==> config.mk <==
export PLATFORM = ihp-sg13g2
export DESIGN_NAME = x2dn_response_monitor
export DESIGN_NICKNAME = d
export VERILOG_FILES = /design/src/rtl/x2dn_response_monitor.sv
export SDC_FILE = /design/constraint.sdc
export NUM_CORES = 1
export LEC_CHECK = 0
export BUFFER_PORTS_ARGS = -buffer_cell sg13g2_buf_2
export CAP_MARGIN = 40
export CORE_AREA = 22 22 338 310
export DETAILED_ROUTE_END_ITERATION = 8
export DIE_AREA = 0 0 360 332
export PLACE_DENSITY = 0.54
export SYNTH_ARGS = -nofsm -noshare
export SYNTH_HDL_FRONTEND = slang
export SYNTH_SLANG_ARGS = --single-unit
==> constraint.sdc <==
create_clock -name clk -period 3.97 [get_ports clk]
set_clock_uncertainty 0.15 [all_clocks]
set_input_delay 0.1985 -clock clk [delete_from_list [all_inputs] [get_ports clk]]
set_output_delay 0.1985 -clock clk [all_outputs]
set_load 0.03 [all_outputs]
==> src/rtl/x2dn_response_monitor.sv <==
// x2dn_response_monitor
// Receives the x2dn output bus one sample per valid beat. For each fixed-length
// window it reports three registered results: the number of bit toggles between
// consecutive samples, a MISR signature of every sample, and a flag that is set
// when the toggle count saturated.
module x2dn_response_monitor #(
  parameter int               OUT_W     = 56,
  parameter int               WIN_LEN   = 256,
  parameter int               CNT_W     = 16,
  parameter logic [OUT_W-1:0] MISR_POLY = 56'h80_0000_0000_0095
) (
  input  logic             clk,
  input  logic             rst_n,
  input  logic             start,
  input  logic             abort,
  input  logic             in_valid,
  output logic             in_ready,
  input  logic [OUT_W-1:0] in_vec,
  output logic             res_valid,
  input  logic             res_ready,
  output logic [CNT_W-1:0] res_toggles,
  output logic [OUT_W-1:0] res_sig,
  output logic             res_sat,
  output logic             busy
);

  localparam int POP_W = $clog2(OUT_W + 1);
  localparam int SUM_W = ((CNT_W > POP_W) ? CNT_W : POP_W) + 1;
  localparam int CW    = (WIN_LEN > 1) ? $clog2(WIN_LEN + 1) : 1;
  localparam logic [CW-1:0]    WIN_LAST = CW'(WIN_LEN);
  localparam logic [CNT_W-1:0] CNT_MAX  = {CNT_W{1'b1}};

  typedef enum logic [1:0] {
    IDLE   = 2'd0,
    PRIME  = 2'd1,
    RUN    = 2'd2,
    REPORT = 2'd3
  } state_t;

  // One MISR step: shift left, fold the dropped MSB back through the taps, absorb the sample.
  function automatic logic [OUT_W-1:0] misr_step(input logic [OUT_W-1:0] s,
                                                 input logic [OUT_W-1:0] v);
    misr_step = {s[OUT_W-2:0], 1'b0} ^ (s[OUT_W-1] ? MISR_POLY : {OUT_W{1'b0}}) ^ v;
  endfunction

  // Number of set bits in a sample.
  function automatic logic [POP_W-1:0] popcount(input logic [OUT_W-1:0] v);
    popcount = {POP_W{1'b0}};
    for (int i = 0; i < OUT_W; i++) begin
      popcount = popcount + POP_W'(v[i]);
    end
  endfunction

  state_t             state_r, state_nxt_s;
  logic               in_ready_r, res_valid_r, busy_r;
  logic               in_ready_nxt_s, res_valid_nxt_s, busy_nxt_s;
  logic [OUT_W-1:0]   prev_r;
  logic               has_prev_r;
  logic [OUT_W-1:0]   sig_r;
  logic [CW-1:0]      cnt_r;
  logic [CNT_W-1:0]   tog_r;
  logic               sat_r;
  logic [CNT_W-1:0]   res_tog_r;
  logic [OUT_W-1:0]   res_sig_r;
  logic               res_sat_r;

  logic               beat_s;
  logic [POP_W-1:0]   pop_s;
  logic [SUM_W-1:0]   sum_s;
  logic               over_s;
  logic [CNT_W-1:0]   tog_new_s;
  logic               sat_new_s;
  logic [OUT_W-1:0]   sig_new_s;
  logic [CW-1:0]      cnt_plus_s;

  // in_ready_r mirrors the current state, so a beat never depends combinationally on in_vec.
  assign beat_s     = in_valid & in_ready_r;
  assign pop_s      = has_prev_r ? popcount(in_vec ^ prev_r) : {POP_W{1'b0}};
  assign sum_s      = SUM_W'(tog_r) + SUM_W'(pop_s);
  assign over_s     = (sum_s > SUM_W'(CNT_MAX));
  assign tog_new_s  = over_s ? CNT_MAX : sum_s[CNT_W-1:0];
  assign sat_new_s  = sat_r | over_s;
  assign sig_new_s  = misr_step(sig_r, in_vec);
  assign cnt_plus_s = cnt_r + CW'(1);

  // State register.
  always_ff @(posedge clk or negedge rst_n) begin
    if (!rst_n) begin
      state_r <= IDLE;
    end else begin
      state_r <= state_nxt_s;
    end
  end

  // Next-state logic: abort beats start, start beats the normal flow.
  always_comb begin
    state_nxt_s = state_r;
    if (abort) begin
      state_nxt_s = IDLE;
    end else if (start) begin
      state_nxt_s = PRIME;
    end else begin
      case (state_r)
        IDLE: begin
          state_nxt_s = IDLE;
        end
        PRIME: begin
          if (beat_s) begin
            state_nxt_s = (WIN_LEN == 1) ? REPORT : RUN;
          end else begin
            state_nxt_s = PRIME;
          end
        end
        RUN: begin
          if (beat_s && (cnt_plus_s == WIN_LAST)) begin
            state_nxt_s = REPORT;
          end else begin
            state_nxt_s = RUN;
          end
        end
        REPORT: begin
          if (res_ready) begin
            state_nxt_s = RUN;
          end else begin
            state_nxt_s = REPORT;
          end
        end
        default: begin
          state_nxt_s = IDLE;
        end
      endcase
    end
  end

  // Output decode of the upcoming state, registered below so outputs change with the state.
  always_comb begin
    in_ready_nxt_s  = 1'b0;
    res_valid_nxt_s = 1'b0;
    busy_nxt_s      = 1'b0;
    case (state_nxt_s)
      IDLE: begin
        busy_nxt_s = 1'b0;
      end
      PRIME, RUN: begin
        in_ready_nxt_s = 1'b1;
        busy_nxt_s     = 1'b1;
      end
      REPORT: begin
        res_valid_nxt_s = 1'b1;
        busy_nxt_s      = 1'b1;
      end
      default: begin
        busy_nxt_s = 1'b0;
      end
    endcase
  end

  // Registered handshake and status outputs.
  always_ff @(posedge clk or negedge rst_n) begin
    if (!rst_n) begin
      in_ready_r  <= 1'b0;
      res_valid_r <= 1'b0;
      busy_r      <= 1'b0;
    end else begin
      in_ready_r  <= in_ready_nxt_s;
      res_valid_r <= res_valid_nxt_s;
      busy_r      <= busy_nxt_s;
    end
  end

  // Window datapath: reference vector, signature, beat count, toggle accumulator and result copies.
  always_ff @(posedge clk or negedge rst_n) begin
    if (!rst_n) begin
      prev_r     <= {OUT_W{1'b0}};
      has_prev_r <= 1'b0;
      sig_r      <= {OUT_W{1'b0}};
      cnt_r      <= {CW{1'b0}};
      tog_r      <= {CNT_W{1'b0}};
      sat_r      <= 1'b0;
      res_tog_r  <= {CNT_W{1'b0}};
      res_sig_r  <= {OUT_W{1'b0}};
      res_sat_r  <= 1'b0;
    end else if (abort || start) begin
      // Both drop everything; start additionally re-arms through PRIME.
      prev_r     <= {OUT_W{1'b0}};
      has_prev_r <= 1'b0;
      sig_r      <= {OUT_W{1'b0}};
      cnt_r      <= {CW{1'b0}};
      tog_r      <= {CNT_W{1'b0}};
      sat_r      <= 1'b0;
      res_tog_r  <= {CNT_W{1'b0}};
      res_sig_r  <= {OUT_W{1'b0}};
      res_sat_r  <= 1'b0;
    end else begin
      case (state_r)
        PRIME: begin
          if (beat_s) begin
            prev_r     <= in_vec;
            has_prev_r <= 1'b1;
            sig_r      <= misr_step({OUT_W{1'b0}}, in_vec);
            cnt_r      <= CW'(1);
            if (WIN_LEN == 1) begin
              res_tog_r <= tog_r;
              res_sig_r <= misr_step({OUT_W{1'b0}}, in_vec);
              res_sat_r <= sat_r;
            end
          end
        end
        RUN: begin
          if (beat_s) begin
            prev_r <= in_vec;
            sig_r  <= sig_new_s;
            cnt_r  <= cnt_plus_s;
            tog_r  <= tog_new_s;
            sat_r  <= sat_new_s;
            if (cnt_plus_s == WIN_LAST) begin
              res_tog_r <= tog_new_s;
              res_sig_r <= sig_new_s;
              res_sat_r <= sat_new_s;
            end
          end
        end
        REPORT: begin
          // prev_r is kept so the next window compares against the last sample of this one.
          if (res_ready) begin
            sig_r <= {OUT_W{1'b0}};
            cnt_r <= {CW{1'b0}};
            tog_r <= {CNT_W{1'b0}};
            sat_r <= 1'b0;
          end
        end
        default: begin
          cnt_r <= cnt_r;
        end
      endcase
    end
  end

  assign in_ready    = in_ready_r;
  assign res_valid   = res_valid_r;
  assign busy        = busy_r;
  assign res_toggles = res_tog_r;
  assign res_sig     = res_sig_r;
  assign res_sat     = res_sat_r;

endmodule
Yosys cells after proc, flatten, opt, wreduce, memory -nomap -nowiden
Index checks and enable logic that the tools add are counted.
{"block": "totals", "out_inout_bits": 76, "mem_bits_rw": 0, "wordCells": 152, "memories": 0, "register_bits": 217, "latchBits": 0, "in_bits": 62, "mem_bits_ro": 0}
{"block": "classes", "shifts": 0, "reduce_logical": 19, "div": 0, "n_lt_le_gt_ge": 1, "add_sub_neg": 57, "eq_ne": 10, "n_mul": 0, "bitwise": 5, "mux": 47}
{"op": "$mux W56", "count": 11}
{"op": "$add A6 B1 Y6", "count": 50}
{"op": "$pmux W56 S3", "count": 1}
{"op": "$xor A56 B56 Y56", "count": 3}
{"op": "$mux W16", "count": 8}
{"op": "$mux W9", "count": 4}
{"op": "$pmux W16 S2", "count": 1}
{"op": "$pmux W9 S3", "count": 1}
{"op": "$add A16 B6 Y17", "count": 1}
{"op": "$gt A17 B16 Y1 const B", "count": 1}
{"op": "$mux W1", "count": 14}
{"op": "$reduce_bool A2 Y1", "count": 5}
{"op": "$add A9 B1 Y9 const B", "count": 1}
{"op": "$eq A9 B9 Y1 const B", "count": 1}
{"op": "$ne A3 B3 Y1 const B", "count": 3}
{"op": "$eq A2 B2 Y1 const B", "count": 4}
{"op": "$pmux W2 S4", "count": 1}
{"op": "$add A5 B1 Y6", "count": 1}
{"op": "$mux W2", "count": 3}
{"op": "$mux W6", "count": 1}
{"op": "$reduce_and A3 Y1", "count": 2}
{"op": "$add A4 B1 Y5", "count": 1}
{"op": "$add A3 B1 Y4", "count": 1}
{"op": "$eq A2 B1 Y1 const B", "count": 2}
{"op": "other kinds (14)", "count": 18}

Longest topological paths before layout
Gate-level depths: netlist (run 1).
{"block": "logic_depth", "ltp_word": 64, "ltp_mapped": 31, "mapped_depth_nobuf": 21}

Worst setup path before layout (run 1)
Ideal clock, no wire load.
{"block": "synth_path", "path_type": "input-to-reg", "startpoint": "input in_vec[48]", "endpoint": "register tog_r[15]", "path_stages": 28, "n_path_buf": 7, "t_arrival_ps": 3495, "setup_time_ps": 128, "setup_slack_ps": 197, "t_required_ps": 3692, "path_cell_list": "buf_1 xor2_1 xor2_1 xor2_1 buf_2 nor4_1 nor4_2 a21o_1 mux2_1 nand4_1 buf_8 or3_2 a22oi_1 buf_2 or2_1 mux2_2 a22oi_1 and3_1 buf_2 o21ai_1 a221oi_1 a221oi_1 buf_4 a21oi_2 buf_8 nand3_1 or2_1 o21ai_1"}
{"block": "synth_between", "elab_chain_cells": 16}
{"item": "from (decl)", "line": "18", "source": "input logic [OUT_W-1:0] in_vec,"}
{"item": "$xor A56 B56 Y56 *", "line": "78", "source": "assign pop_s = has_prev_r ? popcount(in_vec ^ prev_r) : {POP_W{1'b0}};"}
{"item": "$add A6 B1 Y6 * (8 in a row)", "line": "50", "source": "popcount = popcount + POP_W'(v[i]);"}
{"item": "$mux W6 *", "line": "78"}
{"item": "$add A16 B6 Y17 *", "line": "79", "source": "assign sum_s = SUM_W'(tog_r) + SUM_W'(pop_s);"}
{"item": "$gt A17 B16 Y1", "line": "80", "source": "assign over_s = (sum_s > SUM_W'(CNT_MAX));"}
{"item": "$mux W16 *", "line": "81", "source": "assign tog_new_s = over_s ? CNT_MAX : sum_s[CNT_W-1:0];"}
{"item": "$mux W16 *", "line": "210", "source": "if (beat_s) begin"}
{"item": "$pmux W16 S2 *", "line": "195", "source": "case (state_r)"}
{"item": "$mux W16 *", "line": "183", "source": "end else if (abort || start) begin"}
{"item": "to (signal assigned)", "line": "178", "source": "tog_r <= {CNT_W{1'b0}};"}
{"item": "to (signal assigned)", "line": "189", "source": "tog_r <= {CNT_W{1'b0}};"}
{"item": "to (signal assigned)", "line": "214", "source": "tog_r <= tog_new_s;"}
{"item": "to (decl)", "line": "61", "source": "logic [CNT_W-1:0] tog_r;"}
Mark *: on every way between the ends. The rest lies on a longest branch, timed or not. The select of a mux whose other input is x is not followed.
A chain may end at the register's enable or synchronous reset.

Worst setup path in the final report (run 1)
{"block": "layout_path", "startpoint": "register prev_r[48]", "endpoint": "register tog_r[10]"}
{"block": "layout_between", "elab_chain_cells": 16}
{"item": "from (decl)", "line": "57", "source": "logic [OUT_W-1:0] prev_r;"}
{"item": "from (signal assigned)", "line": "174", "source": "prev_r <= {OUT_W{1'b0}};"}
{"item": "from (signal assigned)", "line": "185", "source": "prev_r <= {OUT_W{1'b0}};"}
{"item": "from (signal assigned)", "line": "198", "source": "prev_r <= in_vec;"}
{"item": "$xor A56 B56 Y56 *", "line": "78"}
{"item": "$add A6 B1 Y6 * (8 in a row)", "line": "50"}
{"item": "$mux W6 *", "line": "78"}
{"item": "$add A16 B6 Y17 *", "line": "79"}
{"item": "$gt A17 B16 Y1", "line": "80"}
{"item": "$mux W16 *", "line": "81"}
{"item": "$mux W16 *", "line": "210"}
{"item": "$pmux W16 S2 *", "line": "195"}
{"item": "$mux W16 *", "line": "183"}
Marks and branches as above.

==> qor.yml, run 1 <==
tap_cells: 0
worst_ep_required_time_ns: 3.94
cts_max_path_buffers: 3
crit_path_frequent_cell: "buf_2"
min_delay_path_depth: 3
core-area_sq_mm: 0.0907
die_w_um: 360
first_global_vias: 14400
hp-class: "in2reg"
antenna_found_initial: 0
timing.final.crit_share_pct: 102
cpPeakStageDelay_ns: 0.19
place_hpwl_mm: 51.8
crit_type: "reg2reg"
worst_ep_arrival_time_ns: 4.01
drt_iter0_drc: 626
crit_path_end_kind: "flip-flop"
ctsHtreeMaxLevel: 2
rsz0062_at_grt: "yes"
diodes: 0
endpoint: "tog_r[10]$_DFFE_PN0P_"
die_height_um: 332
finalSetupViolations: 16
ioPinCount: 138
track_usage_pct: 6.73
route.metal4.wl_mm: 1.36
grt_pass1_wl_mm: 97.3
synth_area_sq_mm: 0.0268
tightest_slew_ns: 0.467
ff2ff_path_depth: 30
maxSlewHeadroom_pct: 81.4
syn_nets: 1961
hold_violations: 0
hold_ws_ns: 0.0297
ir_drop_uv: 12500
synth_seq_area_share_pct: 39.7
cp_num_cells: 30
routedWlPerCell_um: 27.5
regArea_sq_mm: 0.0106
r2r-start: "prev_r[48]$_DFFE_PN0P_"
power_uw: 12000
grt_max_degree: 9
worst_setup_path_start_kind: "flip-flop"
violations: "negative setup slack"
wirelength_mm: 63.8
outcome: "finished with violations"
maxCapViolCount: 0
syn_avg_cell_area_sq_um: 14.1
crit_family: "compound AO/OA/AOI/OAI gates"
crit_start: "prev_r[48]$_DFFE_PN0P_"
ys_types: 36
dieArea_sq_mm: 0.120
r2r_end: "tog_r[10]$_DFFE_PN0P_"
drv_slew: 0
ant_nets: 0
cts_tree: "built"
grt-ovfl-total: 0
crit_fanout: 6
drt_first_pass_iters: 4
vias: 14200
insertion_delay_ns: 0.26
critPathBufInv: 9
fmax_ghz: 0.248
start_util_pct: 29.5
cts_root_buf: "buf_16"
drv_fanout: 0
fill_cells: 5937
leakagePower_uw: 3.85
rows: 76
synth_cells: 1899
clk_pin_slew_ns: 0.03
gp_congestion: 0.501
layout-drive-gt1-share_pct: 11.8
wl_metal2_mm: 33.8
multi_input_area_sq_mm: 0.0143
ys_warn_count: 1
viasPerCell: 6.12
cts_buffers: 33
area_delta_synth_final_pct: 18.1
crit_path_top_delay_cell: "dfrbpq_1"
ys_ff_latch: 217
ys.flop_type: "dfrbpq_1"
final_nets: 2382
remaining_drc_errors: 0
fin_crit_ns: 4.04
final.setup.worst_slack_ns: -0.0681
powerDensity_mw_per_mm2: 378
io_buffers: 137
metal3_length_mm: 28.7
worst-r2r-setup-slack_ns: -0.07
cts.sinks: 217
[worst min-delay path, delay by kind of cell]
kind	cells	cell delay, ns
AOI/OAI and AO/OA	1	0.05
and+or+nand+nor	1	0.05
buffers and inverters	1	0.10
[layout by cell type, fill, tap and decap left out, types with 26 or more instances in the layout]
master and count:
buf_2 181, a21oi_1 53, nand2_1 249, a22oi_1 77
xor2_1 42, nor2_1 115, nand2b_1 68, a21o_1 39
o21ai_1 304, xnor2_1 126, dfrbpq_1 214, buf_16 34
and2_1 30, buf_1 406, nor2b_1 61, inv_1 26
nand3_1 45, nand3b_1 55
[power by group]
group          total (uW)  internal [uW]  switching (uW)
Clock                1920           1250             673
Sequential           3060           3030            29.4
Combinational        6980           3350            3630
Total               12000           7630            4330
[cell families after synthesis]
family,synth area share [%]
AOI/OAI and AO/OA,18.7
xor gates and xnor gates,9.11
buffers and inverters,7.54
DFF,39.7
muxes,0.752
and+or+nand+nor,24.2
[per-stage QoR]
step / instances / area, sq um / util, % / setup slack (ns) / setup TNS [ns]
finish: 2320 / 31600 / 34.8 / -0.0681 / -0.378
global route: 2320 / 31600 / 34.8 / -0.384 / -10.69
CTS: 2284 / 31200 / 34.4 / 0.000302 / 0
detailed placement: 2210 / 29200 / 32.2 / -0.204 / -3.97
global placement: 2210 / 29200 / 32.2 / -0.127 / -1.83
floorplan: 1899 / 26800 / - / 0.197 / 0
[worst min-delay path by stage]
stage	slack (ns)	to	startpoint
floorplan	0.11	state_r[0]$_DFF_PN0_	abort
global placement	0.13	prev_r[52]$_DFFE_PN0P_	prev_r[52]$_DFFE_PN0P_
detailed placement	0.13	sig_r[54]$_DFFE_PN0P_	sig_r[54]$_DFFE_PN0P_
CTS	0.002	prev_r[6]$_DFFE_PN0P_	in_vec[6]
global route	0.003	prev_r[14]$_DFFE_PN0P_	in_vec[14]
finish	0.03	prev_r[12]$_DFFE_PN0P_	in_vec[12]
[layer usage]
metal | vias to the layer above | track usage, % | share of wire [%]
Metal3 | 256 | 11.0 | 45
Metal4 | 0 | 0 | 2.1
Metal5 | - | 0 | 0
Metal1 | 7416 | - | -
Metal2 | 6521 | 16.5 | 53
[sequential cells by signal, indices dropped and copies added, names as in the netlist]
register	flops
prev_r	56
res_sig	56
sig_r	56
res_toggles	16
tog_r	16
cnt_r	9
state_r	2
busy	1
has_prev_r	1
in_ready	1
res_sat	1
res_valid	1
sat_r	1
[Yosys cell counts (40+ instances only)]
library cell    n  area [sq um]
a21oi_1        64           581
a22oi_1        77           835
buf_1         170          1230
buf_2          40           363
dfrbpq_1      217         10600
nand2_1       251          1820
nand2b_1       68           617
nand3_1        45           408
nand3b_1       55           699
nor2_1        118           856
nor2b_1        61           553
o21ai_1       304          2760
xnor2_1       126          1830
xor2_1         42           610
[final cells by class]
class / count / share of cell area, %
multi-input cells: 1431 / 45.1
flip-flops and latches: 217 / 33.6
repair buffers: 612 / 15.9
clock buffers: 34 / 4.88
inverters: 25 / 0.430
clock inverters: 1 / 0.0172
[what timing repair did]
item	4_1_cts	5_1_grt
hold buffers	14	0
setup buffers	25	39
resized for setup	1	47
pin swaps	26	90
endpoints found under the hold margin	16	0
endpoints found under the setup margin	31	34
Power figures use the tool's default switching activity.
==> inputs of run 2 (changes only) <==
--- a/config.mk
+++ b/config.mk
@@ -10,6 +10,7 @@
 export CORE_AREA = 22 22 338 310
 export DETAILED_ROUTE_END_ITERATION = 8
 export DIE_AREA = 0 0 360 332
+export HOLD_SLACK_MARGIN = 0.08
 export PLACE_DENSITY = 0.54
 export SYNTH_ARGS = -nofsm -noshare
 export SYNTH_HDL_FRONTEND = slang
==> run 2 against run 1 <==
  * Die area unchanged
  * Highest routed layer unchanged
  * Largest cell class unchanged
  * Setup slack got worse by 0.031 ns
  * Via count is 1.7% higher
  * The flow still finishes with violations (negative setup slack)
  * Critical endpoint unchanged
  * Global-route usage grew 0.066 points
  * Non-clock buffer count is 38 higher
  * Total power rose by 0.68%
==> qor.yml, run 2 (synthesis gave the netlist of run 1 again) <==
outcome: "finished with violations"  # unchanged
violations: "negative setup slack"  # unchanged
cts_buffers: 33  # unchanged
ioPinCount: 138  # unchanged
grt-ovfl-total: 0  # unchanged
drv_fanout: 0  # unchanged
ctsHtreeMaxLevel: 2  # unchanged
vias: 14400  # was 14.2k
most-common-layout-cells: "buf_1, o21ai_1, nand2_1"  # unchanged
final_nets: 2420  # was 2382
powerDensity_mw_per_mm2: 373  # was 378 mW/mm^2
cpPeakStageDelay_ns: 0.36  # was 0.19 ns
crit_fanout: 6  # unchanged
worst_ep_required_time_ns: 3.94  # about the same
worst_setup_path_start_kind: "input port"  # was flip-flop
wirelength_mm: 64.5  # was 63.8 mm
finalInstanceArea_sq_mm: 0.0323  # was 0.0316 sq mm
regArea_sq_mm: 0.0106  # about the same
finalSetupViolations: 24  # was 16
rsz0062_at_grt: "yes"  # unchanged
cts_root_buf: "buf_16"  # unchanged
crit_path_top_delay_cell: "dlygate4sd3_1"  # was dfrbpq_1
cts_tree: "built"  # unchanged
ant_nets: 0  # unchanged
cts_max_path_buffers: 3  # unchanged
maxSlewHeadroom_pct: 81.2  # was 81.4%
diodes: 0  # unchanged
place_hpwl_mm: 51.8  # unchanged
fmax_ghz: 0.246  # was 0.248 GHz
tightest_slew_ns: 0.471  # was 0.467 ns
final_util_pct: 35.6  # was 34.8%
cts.sinks: 217  # unchanged
drt_first_pass_iters: 5  # was 4
leakagePower_uw: 3.82  # was 3.85 uW
layout-drive-gt1-share_pct: 12.3  # was 11.8%
rows: 76  # unchanged
gp_congestion: 0.501  # unchanged
insertion_delay_ns: 0.26  # about the same
die_w_um: 360  # unchanged
fin_crit_ns: 4.07  # was 4.04 ns
hold_violations: 0  # unchanged
grt_max_degree: 9  # unchanged
area_delta_synth_final_pct: 20.5  # was 18.1%
track_usage_pct: 6.80  # was 6.73%
routedWlPerCell_um: 27.4  # was 27.5 um
clk_pin_slew_ns: 0.03  # about the same
first_global_vias: 14500  # was 14.4k
viasPerCell: 6.12  # about the same
io_buffers: 137  # unchanged
core-area_sq_mm: 0.0907  # unchanged
ir_drop_uv: 13300  # was 12500 uV
mostFrequentLayoutCell: "buf_1"  # unchanged
crit_path_end_kind: "flip-flop"  # unchanged
timing.final.crit_share_pct: 102  # about the same
remaining_drc_errors: 0  # unchanged
hp-class: "in2reg"  # unchanged
dpl-instance-area_sq_mm: 0.0292  # unchanged
multi_input_area_sq_mm: 0.0143  # about the same
antenna_found_initial: 0  # unchanged
final.setup.worst_slack_ns: -0.0990  # was -0.0681 ns
maxCapViolCount: 0  # unchanged
die_height_um: 332  # unchanged
worst_ep_arrival_time_ns: 4.04  # was 4.01 ns
crit_type: "in2reg"  # was reg2reg
tap_cells: 0  # unchanged
drv_slew: 0  # unchanged
drt_iter0_drc: 661  # was 626
fill_cells: 5901  # was 5937
dieArea_sq_mm: 0.120  # unchanged
start_util_pct: 29.5  # unchanged
grt_pass1_wl_mm: 98.4  # was 97.3 mm
==> run 2: cell count changes in the layout (fill, tap and decap cells not counted), moves of 3 or more <==
cell           change
a21oi_1            -4
dlygate4sd3_1     +33
buf_2              +3
a21oi_2            +4
==> run 2: per-stage QoR <==
step	TNS, ns	power (uW)	hold WS, ns	worst slack (ns)	instances
final	-1.05	12000	0.117	-0.0990	2358
after global routing	-10.61	12800	0.0850	-0.382	2358
after CTS	0	11600	0.0837	0.000300	2317
after detailed placement	-3.97	9410	0.134	-0.204	2210
after global placement	-1.83	9290	0.129	-0.127	2210
after floorplan	0	7480	0.113	0.197	1899
==> run 2: area by class of cell <==
class	count	area share [%]
Timing Repair Buffer	650	17.4
Clock inverter	1	0.0169
Inverter	25	0.422
Clock buffer	34	4.78
Sequential cell	217	33.0
Multi-Input combinational cell	1431	44.4
==> run 2: routing by layer <==
layer   part of all wire, %  up-vias  wire length (um)  global-route usage (%)
Metal5                    0        -                 0                       0
Metal4                  2.1        0              1390                  0.0141
Metal3                   45      256             29100                    11.1
Metal2                   53     6678             34100                    16.6
Metal1                    -     7494                 -                       -
==> run 2: repair_timing <==
item | 4_1_cts | 5_1_grt
pin swaps | 26 | 92
endpoints found under the hold margin | 64 | 0
resized for setup | 1 | 62
hold buffers | 47 | 0
setup buffers | 25 | 42
endpoints found under the setup margin | 31 | 34
==> run 2: final timing paths <==
check	startpoint	cells past startpoint	end	slack, ns
max	in_vec[28]	29	tog_r[10]$_DFFE_PN0P_	-0.1
min	in_vec[11]	4	sig_r[11]$_DFFE_PN0P_	0.12
max reg2reg	prev_r[27]$_DFFE_PN0P_	28	tog_r[10]$_DFFE_PN0P_	-0.07
min reg2reg	cnt_r[4]$_DFFE_PN0P_	1	cnt_r[4]$_DFFE_PN0P_	0.14
max in group asynchronous	rst_n	6	res_toggles[9]$_DFFE_PN0P_	2.28
min in group asynchronous	rst_n	2	sig_r[37]$_DFFE_PN0P_	0.37
==> run 2: critical path, delay by kind of cell <==
kind	cells	cell delay, ns
compound gates	10	1.23
buf+inv	8	1.06
simple gates	6	0.89
xor+xnor	4	0.45
mux	1	0.20
==> run 2: report_power, final <==
| group | internal [uW] | switching, uW |
|---|---|---|
| Combinational | 3390 | 3670 |
| Clock | 1250 | 678 |
| Sequential | 3030 | 29.4 |
| Total | 7670 | 4370 |
==> inputs of run 3 (changes only) <==
--- a/config.mk
+++ b/config.mk
@@ -8,6 +8,7 @@
 export BUFFER_PORTS_ARGS = -buffer_cell sg13g2_buf_2
 export CAP_MARGIN = 40
 export CORE_AREA = 22 22 338 310
+export CTS_BUF_LIST = sg13g2_buf_2 sg13g2_buf_4 sg13g2_buf_8
 export DETAILED_ROUTE_END_ITERATION = 8
 export DIE_AREA = 0 0 360 332
 export HOLD_SLACK_MARGIN = 0.08
==> run 3 against run 2 <==
  * Critical path depth decreased by 2
  * The flow still finishes with violations (negative setup slack)
  * Non-clock buffer count increased by 9
  * Register-to-register slack improved by 0.05 ns
  * Largest power group unchanged
  * Core utilization decreased by 0.74 points
==> qor.yml, run 3 (synthesis gave the netlist of run 1 again) <==
ctsHtreeMaxLevel: 2  # unchanged
crit_fanout: 5  # was 6
worst_ep_arrival_time_ns: 4.02  # was 4.04 ns
grt_max_degree: 9  # unchanged
antenna_found_initial: 0  # unchanged
maxSlewHeadroom_pct: 82.0  # was 81.2%
timing.final.crit_share_pct: 101  # was 102%
worst_setup_path_start_kind: "input port"  # unchanged
maxCapViolCount: 0  # unchanged
ant_nets: 0  # unchanged
tightest_slew_ns: 0.452  # was 0.471 ns
mostFrequentLayoutCell: "buf_1"  # unchanged
hp-start: "in_vec[48]"  # was in_vec[11]
cts_max_path_buffers: 3  # unchanged
routedWlPerCell_um: 27.2  # was 27.4 um
io_buffers: 137  # unchanged
dpl-instance-area_sq_mm: 0.0292  # unchanged
cts_root_buf: "buf_8"  # was buf_16
hold_violations: 0  # unchanged
drt_iter0_drc: 679  # was 661
diodes: 0  # unchanged
tap_cells: 0  # unchanged
r2r-start: "prev_r[37]$_DFFE_PN0P_"  # was prev_r[27]$_DFFE_PN0P_
remaining_drc_errors: 0  # unchanged
multi_input_area_sq_mm: 0.0143  # about the same
final_cells: 2367  # was 2358
dpl_worst_slack_ns: -0.204  # unchanged
violations: "negative setup slack"  # unchanged
critPathBufInv: 6  # was 8
most-common-layout-cells: "buf_1, o21ai_1, nand2_1"  # unchanged
cts_tree: "built"  # unchanged
cts_buffers: 33  # unchanged
drv_fanout: 0  # unchanged
regArea_sq_mm: 0.0106  # unchanged
viasPerCell: 6.10  # was 6.12
place_hpwl_mm: 51.8  # unchanged
crit_path_top_delay_cell: "dlygate4sd3_1"  # unchanged
crit_start: "in_vec[28]"  # unchanged
worst_ep_required_time_ns: 3.96  # was 3.94 ns
grt-ovfl-total: 0  # unchanged
insertion_delay_ns: 0.29  # was 0.26 ns
drv_slew: 0  # unchanged
area_delta_synth_final_pct: 18.0  # was 20.5%
track_usage_pct: 6.83  # was 6.80%
rsz0062_at_grt: "yes"  # unchanged
start_util_pct: 29.5  # unchanged
cts.sinks: 217  # unchanged
outcome: "finished with violations"  # unchanged
ir_drop_uv: 16400  # was 13300 uV
leakagePower_uw: 3.83  # was 3.82 uW
fin_crit_ns: 4.03  # was 4.07 ns
gp_congestion: 0.501  # unchanged
layout-drive-gt1-share_pct: 11.6  # was 12.3%
core-area_sq_mm: 0.0907  # unchanged
fmax_ghz: 0.248  # was 0.246 GHz
die_w_um: 360  # unchanged
wirelength_mm: 64.4  # was 64.5 mm
crit_path_end_kind: "flip-flop"  # unchanged
vias: 14400  # about the same
first_global_vias: 14500  # about the same
fill_cells: 5965  # was 5901
crit_type: "in2reg"  # unchanged
crit_family: "simple AND/OR/NAND/NOR gates"  # was compound AO/OA/AOI/OAI gates
final.setup.worst_slack_ns: -0.0560  # was -0.0990 ns
hp-class: "in2reg"  # unchanged
finalSetupViolations: 9  # was 24
hold_ws_ns: 0.0998  # was 0.117 ns
power_uw: 11400  # was 12000 uW
powerDensity_mw_per_mm2: 360  # was 373 mW/mm^2
dieArea_sq_mm: 0.120  # unchanged
drt_first_pass_iters: 5  # unchanged
final_nets: 2429  # was 2420
ioPinCount: 138  # unchanged
finalInstanceArea_sq_mm: 0.0316  # was 0.0323 sq mm
grt_pass1_wl_mm: 98.7  # was 98.4 mm
die_height_um: 332  # unchanged
rows: 76  # unchanged
dp.cells: 2210  # unchanged
cpPeakStageDelay_ns: 0.36  # about the same
clk_pin_slew_ns: 0.03  # about the same
[run 3: final timing paths]
check	cells past startpoint	to	slack, ns
setup / recovery	27	tog_r[10]$_DFFE_PN0P_	-0.06
hold / removal	4	prev_r[48]$_DFFE_PN0P_	0.1
setup reg to reg	26	tog_r[10]$_DFFE_PN0P_	-0.02
hold reg to reg	1	cnt_r[4]$_DFFE_PN0P_	0.14
max in group asynchronous	6	res_toggles[11]$_DFFE_PN0P_	2.28
min in group asynchronous	2	sig_r[37]$_DFFE_PN0P_	0.35
[run 3: worst register-to-register path: cells and delay by family (launching register included)]
family | cells | stage delay (ns)
xor gates and xnor gates | 6 | 0.81
buffers and inverters | 5 | 0.56
and+or+nand+nor | 8 | 1.19
muxes | 1 | 0.19
DFF | 1 | 0.19
AOI/OAI and AO/OA | 6 | 0.78
[run 3: stage by stage]
step	utilization [%]	TNS, ns
after global routing	34.8	-10.04
after global placement	32.2	-1.83
after floorplan	-	0
after detailed placement	32.2	-3.97
after CTS	34.3	0
final	34.8	-0.227
[run 3: routing by layer]
metal | routed length [um] | vias up | GRT usage (%) | share of wire [%]
Metal5 | 0 | - | 0 | 0
Metal2 | 34000 | 6653 | 16.8 | 53
Metal1 | - | 7507 | - | -
Metal4 | 1470 | 0 | 0.0141 | 2.3
Metal3 | 29000 | 282 | 11.1 | 45
[run 3: final cells by class]
class	count	share of cell area (%)
multi-input cells	1431	45.1
clock buffers	34	2.54
flip-flops and latches	217	33.7
repair buffers	659	18.2
clock inverters	1	0.0345
inverters	25	0.431
[run 3: where the power goes]
part / internal (uW) / total, uW / switching (uW)
sequential: 3030 / 3060 / 29.3
clock: 634 / 1210 / 568
combinational: 3440 / 7110 / 3660
[run 3: repair_timing]
action                                 CTS  global route
endpoints found under the hold margin   85             0
pin swaps                               29            85
setup endpoints to repair               33            34
hold buffers                            56             0
resized for setup                        1            47
setup buffers                           27            41
